==> src/rtl/uart_pkg.sv <==
// Shared UART definitions: receiver FSM states and oversampling constants.
package uart_pkg;

  // Ticks per bit period; the tick generator divides clk down to this rate.
  localparam int OVERSAMPLE = 16;
  // Tick index (counted from the start edge) at which the start bit is checked.
  localparam int MID_TICK   = 7;

  typedef enum logic [2:0] {
    ARM    = 3'd0,
    IDLE   = 3'd1,
    START  = 3'd2,
    DATA   = 3'd3,
    PARITY = 3'd4,
    STOP   = 3'd5
  } rx_state_t;

endpackage

==> src/rtl/uart_rx_fifo.sv <==
// First-word-fall-through FIFO holding received words with their error flags.
// Handshake: push is accepted when not full, or when full and an accepted
// pop happens in the same cycle; pop is accepted only when not empty.
module uart_rx_fifo #(
  parameter int WIDTH = 10,
  parameter int DEPTH = 4
) (
  input  logic             clk,
  input  logic             reset,
  input  logic             push,
  input  logic [WIDTH-1:0] wdata,
  input  logic             pop,
  output logic [WIDTH-1:0] rdata,
  output logic             full,
  output logic             empty
);

  localparam int AW = $clog2(DEPTH);
  localparam logic [AW-1:0] PTR_ONE  = 1;
  localparam logic [AW:0]   FULL_CNT = (AW+1)'(DEPTH);

  logic [WIDTH-1:0] mem_q [DEPTH];
  logic [AW-1:0]    wr_ptr_q, rd_ptr_q;
  logic [AW:0]      cnt_q, cnt_d;
  logic             full_q, empty_q;
  logic             push_acc, pop_acc;

  assign pop_acc  = pop & ~empty_q;
  assign push_acc = push & (~full_q | pop_acc);

  // Occupancy after this cycle's accepted push/pop.
  always_comb begin
    cnt_d = cnt_q;
    case ({push_acc, pop_acc})
      2'b10:   cnt_d = cnt_q + 1'b1;
      2'b01:   cnt_d = cnt_q - 1'b1;
      default: cnt_d = cnt_q;
    endcase
  end

  // Storage array; contents are don't-care until written.
  always_ff @(posedge clk) begin
    if (push_acc) mem_q[wr_ptr_q] <= wdata;
  end

  // Pointers, count and registered full/empty flags.
  always_ff @(posedge clk) begin
    if (!reset) begin
      wr_ptr_q <= '0;
      rd_ptr_q <= '0;
      cnt_q    <= '0;
      full_q   <= 1'b0;
      empty_q  <= 1'b1;
    end else begin
      if (push_acc) wr_ptr_q <= wr_ptr_q + PTR_ONE;
      if (pop_acc)  rd_ptr_q <= rd_ptr_q + PTR_ONE;
      cnt_q   <= cnt_d;
      full_q  <= (cnt_d == FULL_CNT);
      empty_q <= (cnt_d == '0);
    end
  end

  // Head is forced to zero while empty so outputs are defined after reset.
  assign rdata = empty_q ? '0 : mem_q[rd_ptr_q];
  assign full  = full_q;
  assign empty = empty_q;

endmodule

==> src/rtl/uart_rx.sv <==
// UART receiver: synchronizer, 16x tick generator, frame FSM, shift register
// and an error-tagging receive FIFO.
module uart_rx
  import uart_pkg::*;
#(
  parameter int BAUD_DIV   = 16,
  parameter int DATA_BITS  = 8,
  parameter int PARITY_EN  = 1,
  parameter int FIFO_DEPTH = 4
) (
  input  logic                 clk,
  input  logic                 reset,
  input  logic                 rx,
  input  logic                 rd_en,
  output logic [DATA_BITS-1:0] d_out,
  output logic                 parity_err,
  output logic                 frame_err,
  output logic                 rx_empty,
  output logic                 rx_full,
  output logic                 overrun,
  output rx_state_t            dbg_state_o
);

  localparam int TW = (BAUD_DIV > 1) ? $clog2(BAUD_DIV) : 1;
  localparam int BW = $clog2(DATA_BITS + 1);
  localparam int WW = DATA_BITS + 2;
  localparam logic [TW-1:0] TICK_LAST = TW'(BAUD_DIV - 1);
  localparam logic [3:0]    OS_LAST   = 4'(OVERSAMPLE - 1);
  localparam logic [3:0]    OS_MID    = 4'(MID_TICK);
  localparam logic [BW-1:0] BIT_LAST  = BW'(DATA_BITS - 1);

  rx_state_t            state_q, state_d;
  logic                 rx_meta_q, rx_s_q, rx_prev_q;
  logic [1:0]           sync_vld_q;
  logic [TW-1:0]        tick_cnt_q;
  logic                 tick, start_det;
  logic [3:0]           os_cnt_q, os_cnt_d;
  logic [BW-1:0]        bit_cnt_q, bit_cnt_d;
  logic [DATA_BITS-1:0] shift_q, shift_d;
  logic                 par_q, par_d;
  logic [WW-1:0]        word_q, word_d;
  logic                 push_q, push_d;
  logic                 overrun_q;
  logic                 fifo_full, fifo_empty, pop_acc;
  logic [WW-1:0]        fifo_rdata;

  // Two-flop synchronizer plus previous-sample register for edge detection.
  // sync_vld_q marks when the synchronizer holds real line samples rather than
  // its reset value, so ARM cannot mistake the reset value for an idle line.
  always_ff @(posedge clk) begin
    if (!reset) begin
      rx_meta_q  <= 1'b1;
      rx_s_q     <= 1'b1;
      rx_prev_q  <= 1'b1;
      sync_vld_q <= 2'b00;
    end else begin
      rx_meta_q  <= rx;
      rx_s_q     <= rx_meta_q;
      rx_prev_q  <= rx_s_q;
      sync_vld_q <= {sync_vld_q[0], 1'b1};
    end
  end

  // Free-running 1/16-bit tick divider, realigned to each start edge.
  always_ff @(posedge clk) begin
    if (!reset)                              tick_cnt_q <= '0;
    else if (start_det || tick_cnt_q == TICK_LAST) tick_cnt_q <= '0;
    else                                     tick_cnt_q <= tick_cnt_q + 1'b1;
  end

  assign tick = (tick_cnt_q == TICK_LAST);

  // Frame FSM next-state, sampling and push generation.
  always_comb begin
    state_d   = state_q;
    os_cnt_d  = os_cnt_q;
    bit_cnt_d = bit_cnt_q;
    shift_d   = shift_q;
    par_d     = par_q;
    word_d    = word_q;
    push_d    = 1'b0;
    start_det = 1'b0;
    case (state_q)
      ARM: begin
        if (sync_vld_q[1] && rx_s_q) state_d = IDLE;
      end
      IDLE: begin
        if (rx_prev_q && !rx_s_q) begin
          start_det = 1'b1;
          os_cnt_d  = '0;
          bit_cnt_d = '0;
          par_d     = 1'b0;
          state_d   = START;
        end
      end
      START: begin
        if (tick) begin
          if (os_cnt_q == OS_MID) begin
            os_cnt_d = '0;
            state_d  = rx_s_q ? IDLE : DATA;
          end else begin
            os_cnt_d = os_cnt_q + 1'b1;
          end
        end
      end
      DATA: begin
        if (tick) begin
          if (os_cnt_q == OS_LAST) begin
            os_cnt_d  = '0;
            shift_d   = {rx_s_q, shift_q[DATA_BITS-1:1]};
            bit_cnt_d = bit_cnt_q + 1'b1;
            if (bit_cnt_q == BIT_LAST) state_d = (PARITY_EN != 0) ? PARITY : STOP;
          end else begin
            os_cnt_d = os_cnt_q + 1'b1;
          end
        end
      end
      PARITY: begin
        if (tick) begin
          if (os_cnt_q == OS_LAST) begin
            os_cnt_d = '0;
            par_d    = (^shift_q) ^ rx_s_q;
            state_d  = STOP;
          end else begin
            os_cnt_d = os_cnt_q + 1'b1;
          end
        end
      end
      STOP: begin
        if (tick) begin
          if (os_cnt_q == OS_LAST) begin
            os_cnt_d = '0;
            word_d   = {~rx_s_q, par_q, shift_q};
            push_d   = 1'b1;
            state_d  = IDLE;
          end else begin
            os_cnt_d = os_cnt_q + 1'b1;
          end
        end
      end
      default: state_d = ARM;
    endcase
  end

  // FSM and datapath registers; reset abandons any frame in flight.
  always_ff @(posedge clk) begin
    if (!reset) begin
      state_q   <= ARM;
      os_cnt_q  <= '0;
      bit_cnt_q <= '0;
      shift_q   <= '0;
      par_q     <= 1'b0;
      word_q    <= '0;
      push_q    <= 1'b0;
    end else begin
      state_q   <= state_d;
      os_cnt_q  <= os_cnt_d;
      bit_cnt_q <= bit_cnt_d;
      shift_q   <= shift_d;
      par_q     <= par_d;
      word_q    <= word_d;
      push_q    <= push_d;
    end
  end

  assign pop_acc = rd_en & ~fifo_empty;

  // Sticky overrun: set when a push meets a full FIFO with no pop, cleared by a pop.
  always_ff @(posedge clk) begin
    if (!reset)                             overrun_q <= 1'b0;
    else if (pop_acc)                       overrun_q <= 1'b0;
    else if (push_q && fifo_full)           overrun_q <= 1'b1;
  end

  uart_rx_fifo #(
    .WIDTH (WW),
    .DEPTH (FIFO_DEPTH)
  ) u_fifo (
    .clk   (clk),
    .reset (reset),
    .push  (push_q),
    .wdata (word_q),
    .pop   (rd_en),
    .rdata (fifo_rdata),
    .full  (fifo_full),
    .empty (fifo_empty)
  );

  assign d_out       = fifo_rdata[DATA_BITS-1:0];
  assign parity_err  = fifo_rdata[DATA_BITS];
  assign frame_err   = fifo_rdata[DATA_BITS+1];
  assign rx_empty    = fifo_empty;
  assign rx_full     = fifo_full;
  assign overrun     = overrun_q;
  assign dbg_state_o = state_q;

endmodule
==> config.mk <==
export PLATFORM = asap7
export DESIGN_NAME = uart_rx
export DESIGN_NICKNAME = d
export VERILOG_FILES = /design/src/rtl/uart_pkg.sv /design/src/rtl/uart_rx_fifo.sv /design/src/rtl/uart_rx.sv
export SDC_FILE = /design/constraint.sdc
export NUM_CORES = 1
export LEC_CHECK = 0
export BUFFER_PORTS_ARGS = -buffer_cell BUFx2_ASAP7_75t_R
export CAP_MARGIN = 20
export CORE_MARGIN = 1
export CORE_UTILIZATION = 40
export CORNER = BC
export CTS_BUF_LIST = BUFx8_ASAP7_75t_R
export CTS_CLUSTER_DIAMETER = 50
export DETAILED_ROUTE_END_ITERATION = 6
export SYNTH_ARGS = -nofsm -noshare
export SYNTH_HDL_FRONTEND = slang
export SYNTH_SLANG_ARGS = --single-unit
==> constraint.sdc <==
# times in ps, capacitances in fF
create_clock -name clk -period 320 [get_ports clk]
set_input_delay 64 -clock clk [delete_from_list [all_inputs] [get_ports clk]]
set_output_delay 64 -clock clk [all_outputs]
set_load 2 [all_outputs]
Word level (Yosys, flattened, before mapping)
Memory sizes are Yosys's and may differ from the RTL's. A register that Yosys moved wholly into a read port is not among the register bits.
Cells that the tools add are included.
Cells by class
  add/subtract/negate cells: 7
  reduce and logical (&&, ||, !) cells: 21
  mux-type cells: 36
  bitwise logic cells: 8
  eq/ne operators: 24
Operators with widths (number)
  3-bit 2-to-1 mux: 11
  4-bit 2-to-1 mux: 7
  2-bit != test, second input constant: 11
  3-bit one-hot mux with 6 select lines: 1
  4-bit by 1-bit adder with 4-bit output, second input constant: 3
  4-bit one-hot mux with 3 select lines: 1
  4-bit AND reduction: 3
  11-bit AND reduction: 1
  10-bit 2-to-1 mux: 1
  3-bit equality test, second input constant: 3
  1-bit 2-to-1 mux: 9
  3-bit AND reduction: 3
  4-bit by 3-bit equality test with 1-bit output, second input constant: 2
  4-bit equality test, second input constant: 2
  4-bit one-hot mux with 2 select lines: 1
  8-bit parity: 1
  3-bit by 2-bit equality test with 1-bit output, second input constant: 2
  3-bit logical NOT: 2
  2-bit 2-to-1 mux: 3
  3-bit one-hot mux with 2 select lines: 1
  2-bit by 1-bit adder with 2-bit output, second input constant: 2
  1-bit NOT: 4
  2-bit nonzero test: 2
  2-bit OR reduction: 2
  other kinds (15): 18
Word-level totals
  input port bits: 4
  RAM bits: 40
  memories: 1
  flip-flop bits (word level): 50
  output and inout bits: 16
Memory list
  u_fifo.mem_q: words 4, bits a word 10, rd ports 1, clocked after Yosys merged registers in 1, write ports 1, line uart_rx_fifo.sv:22  | logic [WIDTH-1:0] mem_q [DEPTH];

Depth between registers and ports, before layout
Gate-level depths: netlist of the first run.
  depth after elaboration: 7
  gate-level depth with buffers: 7
  mapped depth without buffers: 6

Cells and area by module
From an unflattened synthesis of the first run, not the netlist that was laid out.
Second synthesis, totals
  cell total of the unflattened synthesis: 481
  area, all modules: 62.898 sq um
By module, submodules not included
  uart_rx_fifo: times used 1, cells each 269, seq. area each 14.872 sq um, area each 34.773 sq um
  uart_rx: times used 1, cells each 212, seq. area each 11.956 sq um, area each 28.125 sq um

Worst setup path before layout of the first run
Ideal clock, no wire load.
  path type: input to register
  start: input rd_en
  end: register u_fifo.full_q (netlist: u_fifo.full)
  data arrival time: 196.4 ps
  slack: 108.6 ps
  required time: 305.0 ps
  cell stages on the path: 7
  buffers on the path: 1
  setup time: 15.0 ps
  cell sequence: AND3x1 -> FAx1 -> OR4x1 -> AOI21x1 -> OA21x2 -> BUFx2 -> AND2x2
On the way
  cells in the longest elaborated chain, start to end: 6
RTL lines
  from (decl): line uart_rx.sv:14  | input logic rd_en,
  1-bit bitwise AND *: line uart_rx_fifo.sv:28  | assign pop_acc = pop & ~empty_q;
  1-bit OR: line uart_rx_fifo.sv:29  | assign push_acc = push & (~full_q | pop_acc);
  1-bit bitwise AND: line uart_rx_fifo.sv:29
  2-bit by 1-bit equality test with 1-bit output / 2-bit equality test (equally long branches): line uart_rx_fifo.sv:34  | case ({push_acc, pop_acc})
  3-bit one-hot mux with 2 select lines *: line uart_rx_fifo.sv:34
  3-bit equality test *: line uart_rx_fifo.sv:58  | full_q <= (cnt_d == FULL_CNT);
  to (signal assigned): line uart_rx_fifo.sv:58
  to (decl): line uart_rx_fifo.sv:25  | logic full_q, empty_q;
Every way passes the cells marked *; elsewhere a longest branch is shown, timed or not.
A chain may end at the register's enable or synchronous reset.

==> results by group, run 1 <==
Global route
  • Pin count of the biggest net entering global routing: between 40 and 50
  • GRT Util Overall: 0.0610
  • Vias in the first global route: ~3600
  • Wire length of the first global-routing pass: about 1.7 mm
  • Remaining global-route overflow: 0

Hold path
  • WHS Endpoint: rx_s_q
  • Min-delay src: rx_meta_q
  • Type of the most critical hold path: reg2reg
  • Worst hold path depth: 1

Synthesis
  • Synth unique cells: 32
  • Dominant cell type by area after synthesis: DFFHQNx1_ASAP7_75t_R
  • Sequential element share of the synthesized area: 0.432
  • Number of nets produced by synthesis: roughly 480
  • Yosys synthesis warning count: 1
  • Most used standard cell by instance count after synthesis: DFFHQNx1_ASAP7_75t_R
  • Main flop type after synthesis: DFFHQNx1_ASAP7_75t_R
  • List of most frequent post-synthesis cells: DFFHQNx1_ASAP7_75t_R, NAND2x1_ASAP7_75t_R, INVx1_ASAP7_75t_R, OA211x2_ASAP7_75t_R
  • #FFs+latches synth: just over 90
  • Cell area after technology mapping: just over 60 sq um
  • Share of flip-flops with an asynchronous set or reset after synthesis: 0
  • Synth top area share: 0.432
  • Synthesized area per cell: 0.132 sq um
  • Cells taking the most area after synthesis: DFFHQNx1_ASAP7_75t_R, OA211x2_ASAP7_75t_R, NAND2x1_ASAP7_75t_R
  • Mapped Cells: 470

Clock network
  • Number of H-tree levels: 3
  • CTS tree: built
  • Post-CTS resize count: 0
  • Cell at the root of the clock tree: BUFx8_ASAP7_75t_R
  • Clock buffers created by TritonCTS: 9
  • Number of clock sinks: just over 90
  • Clock-pin slew of the registers on the worst-case setup and hold paths: roughly 13 ps
  • CTS max path bufs: 2
  • Total setup buffers inserted after CTS: 0
  • Hold-fix buffers, CTS: 0
  • Worst-skew pair later-pin latency: 42 ps

STA
  • Fin Hold WS: 30.9 ps
  • Count of final setup violators: 0
  • Slew at the pin with the worst max-slew slack: 133 ps
  • Post-layout min period: around 270 ps
  • Worst slew margin relative to its limit: 0.585
  • Fin crit share: 0.844
  • Final number of hold-violating endpoints: 0
  • Number of slew-limit violations in the final report: 0
  • Final sum of negative setup slack: 0 ps
  • Post-route clock skew: roughly 3.2 ps
  • Final worst slack: about 50 ps
  • RSZ-0062 raised after global routing: false
  • Maximum clock frequency: approximately 3700 MHz

Routing
  • DRC marker count from the first detailed-route iteration: 93
  • Post-detailed-route via-to-cell ratio: around 6.7
  • Routed WL: 991 um
  • Detailed-router iteration count before antenna repair: 3
  • Vias: 3848
  • Antenna Nets Post-Route: 0
  • Average wire length per cell after detail routing: ~1.7 um
  • Number of DRC violations after detailed routing: 0

Pwr
  • Total power divided by cell area: around 17000 mW/mm^2
  • P_leak: around 44 nW
  • Peak supply drop: about 0.0040 V

Worst setup path
  • Startpoint types: flip-flop
  • Reg2Reg Setup Slack: 84 ps
  • Worst Path Required: ~260 ps
  • Crit path DAT: between 200 and 250 ps
  • Kind of capture point of the worst setup path: output port
  • Depth of the most critical reg-to-reg path: 4
  • Capture point of the worst reg-to-reg path: word_q[1]
  • Crit Path Class: reg2out
  • Reg-to-reg startpoint: tick_cnt_q[0]
  • Max Fanout on Critical Path: 40

Place
  • Number of port buffers: 19
  • Global placer's final weighted congestion: 0.531
  • Post-Place Worst Slack: ~74 ps
  • HPWL after DPL: 704 um
  • Number of placed cells counting well taps: ~560

Floorplan
  • Die area: 209 sq um
  • Die W: ~14 um
  • Placeable core area: 151 sq um
  • Y dimension of the die: around 14 um
  • Initial cell density of the core: 0.411
  • Row count: 45
  • I/O Pins: 20

Outcome
  • Run status: finished clean

Final layout
  • Number of fill cells: approximately 740
  • Antenna diodes: 0
  • Final #Nets: 483
  • Area growth from synthesis to layout: 7.38%
  • Count of placed standard cells in the final layout, fillers left out: between 500 and 600
  • Fraction of final layout cells sized beyond drive strength 1: 0.324

Flow run
  • Max-cap viol count: 0
[cells by family after synthesis]
| logic type | synth area share |
|---|---|
| xor gates and xnor gates | 0.0362 |
| AOI/OAI and AO/OA | 0.219 |
| adders and majority gates | 0.00329 |
| and+or+nand+nor | 0.238 |
| buffers and inverters | 0.0716 |
| DFF | 0.432 |
[how the worst max path moves through the flow]
stage	from	to	slack, ps
6_report	flip-flop	d_out[5]	50
5_1_grt	flip-flop	frame_err	41
4_1_cts	flip-flop	d_out[4]	49
3_5_place_dp	rd_en	u_fifo.mem_q[0][8]	74
3_3_place_gp	rd_en	u_fifo.mem_q[0][8]	77
2_1_floorplan	rd_en	u_fifo.full	109
[placed cells by master, fill, tap and decap left out]
master	count
OR3x1_ASAP7_75t_R	13
FAx1_ASAP7_75t_R	1
AND3x1_ASAP7_75t_R	33
AND4x1_ASAP7_75t_R	3
OR4x2_ASAP7_75t_R	1
OA211x2_ASAP7_75t_R	44
INVx6_ASAP7_75t_R	1
AO221x2_ASAP7_75t_R	1
NAND2x1_ASAP7_75t_R	58
AO32x1_ASAP7_75t_R	4
AND2x2_ASAP7_75t_R	22
OA21x2_ASAP7_75t_R	27
OR5x1_ASAP7_75t_R	2
XNOR2x2_ASAP7_75t_R	9
OR2x2_ASAP7_75t_R	5
NOR2x1_ASAP7_75t_R	10
OR4x1_ASAP7_75t_R	6
INVx2_ASAP7_75t_R	2
AO21x1_ASAP7_75t_R	7
NOR2x2_ASAP7_75t_R	1
NOR3x1_ASAP7_75t_R	3
AOI21x1_ASAP7_75t_R	33
BUFx3_ASAP7_75t_R	4
INVx3_ASAP7_75t_R	2
NAND2x2_ASAP7_75t_R	1
XOR2x2_ASAP7_75t_R	5
OAI21x1_ASAP7_75t_R	4
OAI22x1_ASAP7_75t_R	1
DFFHQNx1_ASAP7_75t_R	92
INVx1_ASAP7_75t_R	54
AND5x1_ASAP7_75t_R	2
AND2x4_ASAP7_75t_R	1
BUFx8_ASAP7_75t_R	11
BUFx2_ASAP7_75t_R	19
[power by group]
part,total [mW],internal (mW),switching (mW)
clock,0.315,0.162,0.153
combinational,0.314,0.169,0.145
sequential,0.511,0.472,0.0394
[through the flow]
| step | instance area, sq um | utilization | power, mW |
|---|---|---|---|
| floorplan | 62.1 | - | 0.790 |
| global placement | 64.4 | 0.427 | 0.839 |
| detailed placement | 64.4 | 0.427 | 0.841 |
| CTS | 66.6 | 0.442 | 1.15 |
| global route | 66.6 | 0.442 | 1.18 |
| finish | 66.6 | 0.442 | 1.14 |
[flip-flops by register name (all words and copies together), names as in the netlist, 2 cells and up, named ones only]
name and cells:
shift_q 8, u_fifo.rd_ptr_q 2, u_fifo.wr_ptr_q 2, sync_vld_q 2, tick_cnt_q 4, dbg_state_o 3
os_cnt_q 4, u_fifo.mem_q 40, u_fifo.cnt_q 3, word_q 10, bit_cnt_q 4
[per-layer routing]
metal,wire length [um],part of all wire,global-route usage
M2,450,0.45,0.145
M3,475,0.48,0.116
M4,46,0.046,0.0170
M5,19,0.019,0.0204
M6,0,0,0
M7,0,0,0
[cell type report]
cell class                      count  area [sq um]  share of cell area
Multi-Input combinational cell    297          30.8               0.462
Sequential cell                    92          26.8               0.403
Tap cell                           90          2.62              0.0394
Inverter                           55          2.43              0.0365
Clock buffer                       11          1.92              0.0289
Timing Repair Buffer               23          1.74              0.0260
Clock inverter                      4         0.306             0.00459
[critical path: stages, from the launching register on]
cell                  delay, ps
DFFHQNx1_ASAP7_75t_R         37
BUFx3_ASAP7_75t_R            37
NAND2x1_ASAP7_75t_R          11
OA211x2_ASAP7_75t_R          30
OA21x2_ASAP7_75t_R           17
BUFx2_ASAP7_75t_R            15
(Power assumes the default switching activity.)
==> run 2: changes to the inputs <==
--- a/config.mk
+++ b/config.mk
@@ -5,6 +5,7 @@
 export SDC_FILE = /design/constraint.sdc
 export NUM_CORES = 1
 export LEC_CHECK = 0
+export ABC_AREA = 1
 export BUFFER_PORTS_ARGS = -buffer_cell BUFx2_ASAP7_75t_R
 export CAP_MARGIN = 20
 export CORE_MARGIN = 1
==> constraint.sdc (replaced) <==
# times in ps, capacitances in fF
create_clock -name clk -period 230 [get_ports clk]
set_input_delay 46 -clock clk [delete_from_list [all_inputs] [get_ports clk]]
set_output_delay 46 -clock clk [all_outputs]
set_load 2 [all_outputs]
==> results by group, run 2 <==
STA
  • Fin Hold WS: 18.3 ps (-12.6 ps)
  • Number of slew-limit violations in the final report: 0 (unchanged)
  • Final number of hold-violating endpoints: 0 (unchanged)
  • Count of final setup violators: 0 (unchanged)
  • Post-route clock skew: 2.65 ps (-0.561 ps)
  • Worst slew margin relative to its limit: 0.671 (+0.0866)
  • Fin crit share: 0.979
  • Final sum of negative setup slack: 0 ps (unchanged)
  • Slew at the pin with the worst max-slew slack: 105 ps (-27.7 ps)
  • Maximum clock frequency: about 4400 MHz
  • Post-layout min period: about 230 ps
  • Final worst slack: 4.93 ps (-45.1 ps)

Global route
  • Pin count of the biggest net entering global routing: 27 (-37%)
  • M4 usage in global routing: 0.0144 (-0.00258)
  • M2 usage in global routing: 0.131 (-0.0138)
  • Remaining global-route overflow: 0 (unchanged)
  • Vias in the first global route: 3754 (+4.4%)
  • Wire length of the first global-routing pass: 1.66 mm (-0.66%)
  • GRT Util Overall: 0.0598 (-0.00122)
  • M3 usage in global routing: 0.124 (+0.00808)
  • Layer with the highest usage after global routing: M2

Outcome
  • Run status: finished clean

Worst setup path
  • Category of cells accounting for the largest share of critical-path delay: buffers and inverters
  • Cell at the slowest stage of the critical path: DFFHQNx1_ASAP7_75t_R
  • Startpoint types: flip-flop
  • Critical path's most frequent cell: AO21x1_ASAP7_75t_R
  • Kind of capture point of the worst setup path: output port
  • Crit Path Class: reg2out
  • Reg2Reg Setup Slack: 15 ps (-69 ps)
  • Max Fanout on Critical Path: 10 (-75%)
  • Worst Path Required: 184 ps (-72 ps)
  • Crit. path cell count: 6 (+1)
  • Depth of the most critical reg-to-reg path: 8 (+4)
  • Delay of the slowest cell on the worst path: 45 ps (+8 ps)
  • Reg-to-reg startpoint: dbg_state_o[2]
  • Buffers & Inverters on Critical Path: 3 (+1)
  • Capture point of the worst reg-to-reg path: os_cnt_q[1]
  • Cells traversed along the worst timing path: INVx2 -> BUFx6f -> AO21x1 -> AO21x1 -> AOI21x1 -> BUFx2
  • Crit path DAT: 179 ps (-27 ps)

Place
  • HPWL after DPL: 700 um (-0.55%)
  • Post-Place Worst Slack: 17.8 ps (-56.5 ps)
  • Global placer's final weighted congestion: 0.542 (+2.0%)
  • Number of port buffers: 19 (unchanged)

Final layout
  • Area growth from synthesis to layout: 9.89%
  • Final #Nets: 518 (+7.2%)
  • Post-layout utilization of the core: 0.448 (+0.00626)
  • Leading cell type in the layout, fill and taps excluded: DFFHQNx1_ASAP7_75t_R
  • Fraction of final layout cells sized beyond drive strength 1: 0.212 (-0.111)
  • Antenna diodes: 0 (unchanged)
  • Leading cell types in the layout, fill and taps excluded: DFFHQNx1_ASAP7_75t_R, AO21x1_ASAP7_75t_R, NOR2x1_ASAP7_75t_R
  • Flip-flop count of the largest register after layout: 40 (unchanged)
  • Register with the most flip-flops: u_fifo.mem_q
  • Regs by FF count: u_fifo.mem_q x40, word_q x10, shift_q x8

Clock network
  • CTS tree: built
  • Worst-skew pair later-pin latency: 42 ps (about the same)
  • Clock buffers created by TritonCTS: 9 (unchanged)
  • CTS max path bufs: 2 (unchanged)
  • Number of clock sinks: 92 (unchanged)
  • Total setup buffers inserted after CTS: 0 (unchanged)
  • Number of H-tree levels: 3 (unchanged)
  • Clock-pin slew of the registers on the worst-case setup and hold paths: 14 ps (about the same)
  • Cell at the root of the clock tree: BUFx8_ASAP7_75t_R

Routing
  • Vias: 3868 (+0.52%)
  • Detailed-router iteration count before antenna repair: 4 (+1)
  • M4 wire length: 51 um (+11%)
  • Antenna Nets Post-Route: 0 (unchanged)
  • Post-detailed-route via-to-cell ratio: 6.34 (-5.7%)
  • M3 layer wire length in the routed design: 495 um (+4.2%)
  • Post-route M2 wirelength: 431 um (-4.2%)
  • Routed WL: 1.00 mm (+1.2%)
  • DRC marker count from the first detailed-route iteration: 68 (-27%)
  • Average wire length per cell after detail routing: 1.64 um (-5.1%)
  • Number of DRC violations after detailed routing: 0 (unchanged)

Pwr
  • Peak supply drop: 0.00438 V (+10%)
  • Total power divided by cell area: 21200 mW/mm^2 (+24%)
  • P_leak: 44.1 nW (-0.76%)

Synthesis
  • Cells taking the most area after synthesis: DFFHQNx1_ASAP7_75t_R, AO21x1_ASAP7_75t_R, NOR2x1_ASAP7_75t_R
  • Most used standard cell by instance count after synthesis: DFFHQNx1_ASAP7_75t_R
  • Share of flip-flops with an asynchronous set or reset after synthesis: 0 (unchanged)
  • Synth top area share: 0.423 (-0.00924)
  • Cell area after technology mapping: 63.4 sq um (+2.2%)
  • Number of nets produced by synthesis: 497 (+4.6%)
  • Mapped Cells: 492 (+4.7%)
  • #FFs+latches synth: 92 (unchanged)
  • Sequential element share of the synthesized area: 0.423 (-0.00924)
  • Synth unique cells: 24 (-25%)
  • Yosys synthesis warning count: 1 (unchanged)
  • List of most frequent post-synthesis cells: DFFHQNx1_ASAP7_75t_R, AO21x1_ASAP7_75t_R, NOR2x1_ASAP7_75t_R, INVx1_ASAP7_75t_R, AOI21x1_ASAP7_75t_R
  • Main flop type after synthesis: DFFHQNx1_ASAP7_75t_R
  • Synthesized area per cell: 0.129 sq um (-2.4%)
  • Dominant cell type by area after synthesis: DFFHQNx1_ASAP7_75t_R

Floorplan
  • Die W: 14.6 um (+0.93%)
  • Placeable core area: 156 sq um (+3.1%)
  • Row count: 46 (+2.2%)
  • I/O Pins: 20 (unchanged)
  • Die area: 213 sq um (+1.9%)
  • Initial cell density of the core: 0.408 (-0.00370)
  • Y dimension of the die: 14.6 um (+0.93%)

Flow run
  • Max-cap viol count: 0 (unchanged)

Hold path
  • WHS Endpoint: rx_meta_q
  • Type of the most critical hold path: in2reg
  • Worst hold path depth: 2 (+1)
  • Min-delay src: rx
==> run 2: changes by cell type after synthesis, sizes merged, moves of 11 or more <==
cell | before | now
OA211 | 44 | 0
NAND3 | 0 | 11
AO21 | 7 | 87
AND2 | 23 | 3
NOR2 | 11 | 70
NAND2 | 59 | 32
OR3 | 13 | 0
AND3 | 33 | 15
==> run 2: cell type report <==
| class | instances | area [sq um] |
|---|---|---|
| well taps | 92 | 2.68 |
| clock inverters | 6 | 0.685 |
| flip-flops and latches | 92 | 26.8 |
| multi-input cells | 323 | 32.4 |
| fillers | 803 | 85.9 |
| inverters | 53 | 2.48 |
| clock buffers | 10 | 1.75 |
| repair buffers | 34 | 2.92 |
==> run 2: cell families after synthesis <==
group                      after synthesis  synth area share
AOI/OAI and AO/OA                      174             0.272
xor gates and xnor gates                11            0.0278
adders and majority gates                1           0.00322
buffers and inverters                   77            0.0669
DFF                                     92             0.423
and+or+nand+nor                        137             0.207
==> run 2: repair_timing <==
item | 4_1_cts | 5_1_grt
hold buffers | 0 | 0
endpoints found under the setup margin | 5 | 10
resized for setup | 1 | 7
gates cloned | 0 | 1
hold endpoints to repair | 0 | 0
==> run 2: worst max-delay path by stage <==
stage	end	slack [ps]	start
after global placement	os_cnt_q[0]	21	dbg_state_o[2]
after detailed placement	os_cnt_q[0]	18	dbg_state_o[2]
final	d_out[2]	5	flip-flop
after global routing	d_out[2]	-0.04	flip-flop
after CTS	d_out[2]	0.5	flip-flop
after floorplan	os_cnt_q[0]	26	dbg_state_o[2]
==> run 2: through the flow <==
step / cells / power [mW] / cell area, sq um
floorplan: 492 / 1.02 / 63.4
global placement: 593 / 1.06 / 67.0
detailed placement: 593 / 1.06 / 67.0
CTS: 609 / 1.48 / 69.5
global route: 610 / 1.52 / 69.7
finish: 610 / 1.48 / 69.7
==> run 2: layer usage <==
metal  up-vias  share of wire
M7           -              0
M6           0              0
M5           0          0.024
M4          25          0.051
M3         113           0.49
M2        2083           0.43
M1        1647              -
==> run 2: power by group <==
| group | internal (mW) | switching (mW) | total [mW] |
|---|---|---|---|
| Clock | 0.211 | 0.222 | 0.434 |
| Combinational | 0.137 | 0.230 | 0.366 |
| Sequential | 0.649 | 0.0290 | 0.678 |
| Total | 0.998 | 0.481 | 1.48 |
==> run 3: changes to the inputs <==
--- a/config.mk
+++ b/config.mk
@@ -8,12 +8,15 @@
 export ABC_AREA = 1
 export BUFFER_PORTS_ARGS = -buffer_cell BUFx2_ASAP7_75t_R
 export CAP_MARGIN = 20
+export CELL_PAD_IN_SITES_DETAIL_PLACEMENT = 0
+export CELL_PAD_IN_SITES_GLOBAL_PLACEMENT = 2
 export CORE_MARGIN = 1
-export CORE_UTILIZATION = 40
+export CORE_UTILIZATION = 38
 export CORNER = BC
 export CTS_BUF_LIST = BUFx8_ASAP7_75t_R
 export CTS_CLUSTER_DIAMETER = 50
 export DETAILED_ROUTE_END_ITERATION = 6
+export PLACE_DENSITY_LB_ADDON = 0.1
 export SYNTH_ARGS = -nofsm -noshare
 export SYNTH_HDL_FRONTEND = slang
 export SYNTH_SLANG_ARGS = --single-unit
==> results by group, run 3 (synthesis results as in run 2) <==
Place
  • Number of placed cells counting well taps: 599 (+1.0%)
  • HPWL after DPL: 781 um (+11%)
  • Global placer's final weighted congestion: 0.518 (-4.3%)
  • Number of port buffers: 19 (unchanged)
  • Placement-stage cell area: 67.4 sq um (+0.52%)

Final layout
  • Leading cell types in the layout, fill and taps excluded: DFFHQNx1_ASAP7_75t_R, AO21x1_ASAP7_75t_R, NOR2x1_ASAP7_75t_R
  • Cell area after layout: 70.0 sq um (+0.44%)
  • Area growth from synthesis to layout: 10.4%
  • Regs by FF count: u_fifo.mem_q x40, word_q x10, shift_q x8
  • Final #Nets: 524 (+1.2%)
  • Fraction of final layout cells sized beyond drive strength 1: 0.223 (+0.0109)
  • Antenna diodes: 0 (unchanged)
  • Leading cell type in the layout, fill and taps excluded: DFFHQNx1_ASAP7_75t_R
  • Flip-flop count of the largest register after layout: 40 (unchanged)
  • Register with the most flip-flops: u_fifo.mem_q
  • Count of placed standard cells in the final layout, fillers left out: 618 (+1.3%)
  • Post-layout utilization of the core: 0.429 (-0.0187)

Hold path
  • Type of the most critical hold path: in2reg

Pwr
  • P_leak: 44.6 nW (+1.2%)
  • Total power divided by cell area: 21300 mW/mm^2 (+0.39%)
  • Peak supply drop: 0.00496 V (+13%)
  • Total power: 1.49 mW (+0.83%)

Clock network
  • Clock buffers created by TritonCTS: 9 (unchanged)
  • Number of H-tree levels: 3 (unchanged)
  • CTS max path bufs: 2 (unchanged)
  • Worst-skew pair later-pin latency: 42 ps (about the same)
  • Cell at the root of the clock tree: BUFx8_ASAP7_75t_R
  • CTS tree: built
  • Clock-pin slew of the registers on the worst-case setup and hold paths: 14 ps (about the same)
  • Number of clock sinks: 92 (unchanged)

Floorplan
  • Die area: 223 sq um (+4.5%)
  • Y dimension of the die: 14.9 um (+2.2%)
  • Placeable core area: 163 sq um (+4.8%)
  • I/O Pins: 20 (unchanged)
  • Row count: 47 (+2.2%)
  • Initial cell density of the core: 0.389 (-0.0187)
  • Die W: 14.9 um (+2.2%)

STA
  • Final number of hold-violating endpoints: 0 (unchanged)
  • Maximum clock frequency: 4450 MHz (+0.11%)
  • Count of final setup violators: 0 (unchanged)
  • Fin Hold WS: 18.2 ps (-0.100 ps)
  • Post-route clock skew: 2.57 ps (-0.0796 ps)
  • Slew at the pin with the worst max-slew slack: 106 ps (+1.02 ps)
  • Post-layout min period: 225 ps (-0.251 ps)
  • Number of slew-limit violations in the final report: 0 (unchanged)
  • Worst slew margin relative to its limit: 0.668 (-0.00319)
  • Fin crit share: 0.977 (-0.00109)

Routing
  • Routed WL: 1.08 mm (+7.3%)
  • Number of DRC violations after detailed routing: 0 (unchanged)
  • M4 wire length: 44 um (-14%)
  • Post-detailed-route via-to-cell ratio: 6.20 (-2.3%)
  • DRC marker count from the first detailed-route iteration: 30 (-56%)
  • Vias: 3829 (-1.0%)
  • Antenna Nets Post-Route: 0 (unchanged)
  • M3 layer wire length in the routed design: 529 um (+6.9%)
  • Average wire length per cell after detail routing: 1.74 um (+5.9%)
  • Post-route M2 wirelength: 479 um (+11%)
  • Detailed-router iteration count before antenna repair: 2 (-2)

Worst setup path
  • Critical path's most frequent cell: AO21x1_ASAP7_75t_R
  • Kind of capture point of the worst setup path: output port
  • Crit Path Class: reg2out
  • Startpoint types: flip-flop
  • Max Fanout on Critical Path: 16 (+6)
  • Cell at the slowest stage of the critical path: DFFHQNx1_ASAP7_75t_R
  • Cells traversed along the worst timing path: INVx3 -> AO21x1 -> AO21x1 -> AOI21x1 -> BUFx2
  • Worst Path Required: 184 ps (about the same)
  • Delay of the slowest cell on the worst path: 47 ps (+2 ps)
  • Crit path DAT: 179 ps (about the same)

Flow run
  • Max-cap viol count: 0 (unchanged)

Global route
  • Wire length of the first global-routing pass: 1.78 mm (+7.3%)
  • Vias in the first global route: 3695 (-1.6%)
  • Pin count of the biggest net entering global routing: 22 (-19%)
  • Remaining global-route overflow: 0 (unchanged)
  • GRT Util Overall: 0.0624 (+0.00262)

Outcome
  • Run status: finished clean
run 3: cell count changes in the layout (fill, tap and decap cells not counted):
cell,delta
BUFx2_ASAP7_75t_R,-2
CKINVDCx5p33_ASAP7_75t_R,-1
BUFx3_ASAP7_75t_R,+10
INVx3_ASAP7_75t_R,+1
BUFx6f_ASAP7_75t_R,-2
INVx1_ASAP7_75t_R,-1
INVx5_ASAP7_75t_R,+1
run 3: layer usage:
layer | GRT usage | share of wire
M4 | 0.0160 | 0.041
M5 | 0.0212 | 0.021
M3 | 0.125 | 0.49
M7 | 0 | 0
M2 | 0.141 | 0.45
M6 | 0 | 0
run 3: cell type report:
cell class / instances / area (sq um)
multi-input cells: 323 / 32.4
well taps: 94 / 2.74
clock inverters: 6 / 0.481
repair buffers: 40 / 3.35
clock buffers: 10 / 1.75
flip-flops and latches: 92 / 26.8
inverters: 53 / 2.49
fillers: 887 / 93.1
run 3: final timing paths:
path / to / depth (start not counted) / slack [ps] / startpoint
max: d_out[2] / 5 / 5 / flip-flop
min: rx_meta_q / 2 / 18 / rx
max reg2reg: os_cnt_q[1] / 8 / 15 / tick_cnt_q[0]
min reg2reg: rx_s_q / 1 / 32 / rx_meta_q
run 3: repair_timing:
item / in CTS / in global routing
setup buffers: 0 / 3
resized for setup: 2 / 5
endpoints found under the hold margin: 0 / 0
pin swaps: 0 / 1
endpoints found under the setup margin: 10 / 10
hold buffers: 0 / 0
run 3: report_power, final:
group	leakage [nW]	internal, mW	switching, mW
combinational	29.2	0.140	0.234
clock	1.86	0.211	0.227
sequential	13.5	0.649	0.0295
total	44.6	1.00	0.490
run 3: through the flow:
stage               setup TNS (ps)  setup slack [ps]
finish                           0              5.18
global route                 -4.01             -1.25
CTS                              0            0.0895
detailed placement               0              15.0
global placement                 0              17.1
floorplan                        0              25.6
run 3: worst max-delay path, delay by kind of cell, from the launching register on:
| kind | cells | cell delay, ps |
|---|---|---|
| AO/OA/AOI/OAI | 3 | 47 |
| buffers and inverters | 2 | 38 |
| flip-flops | 1 | 47 |
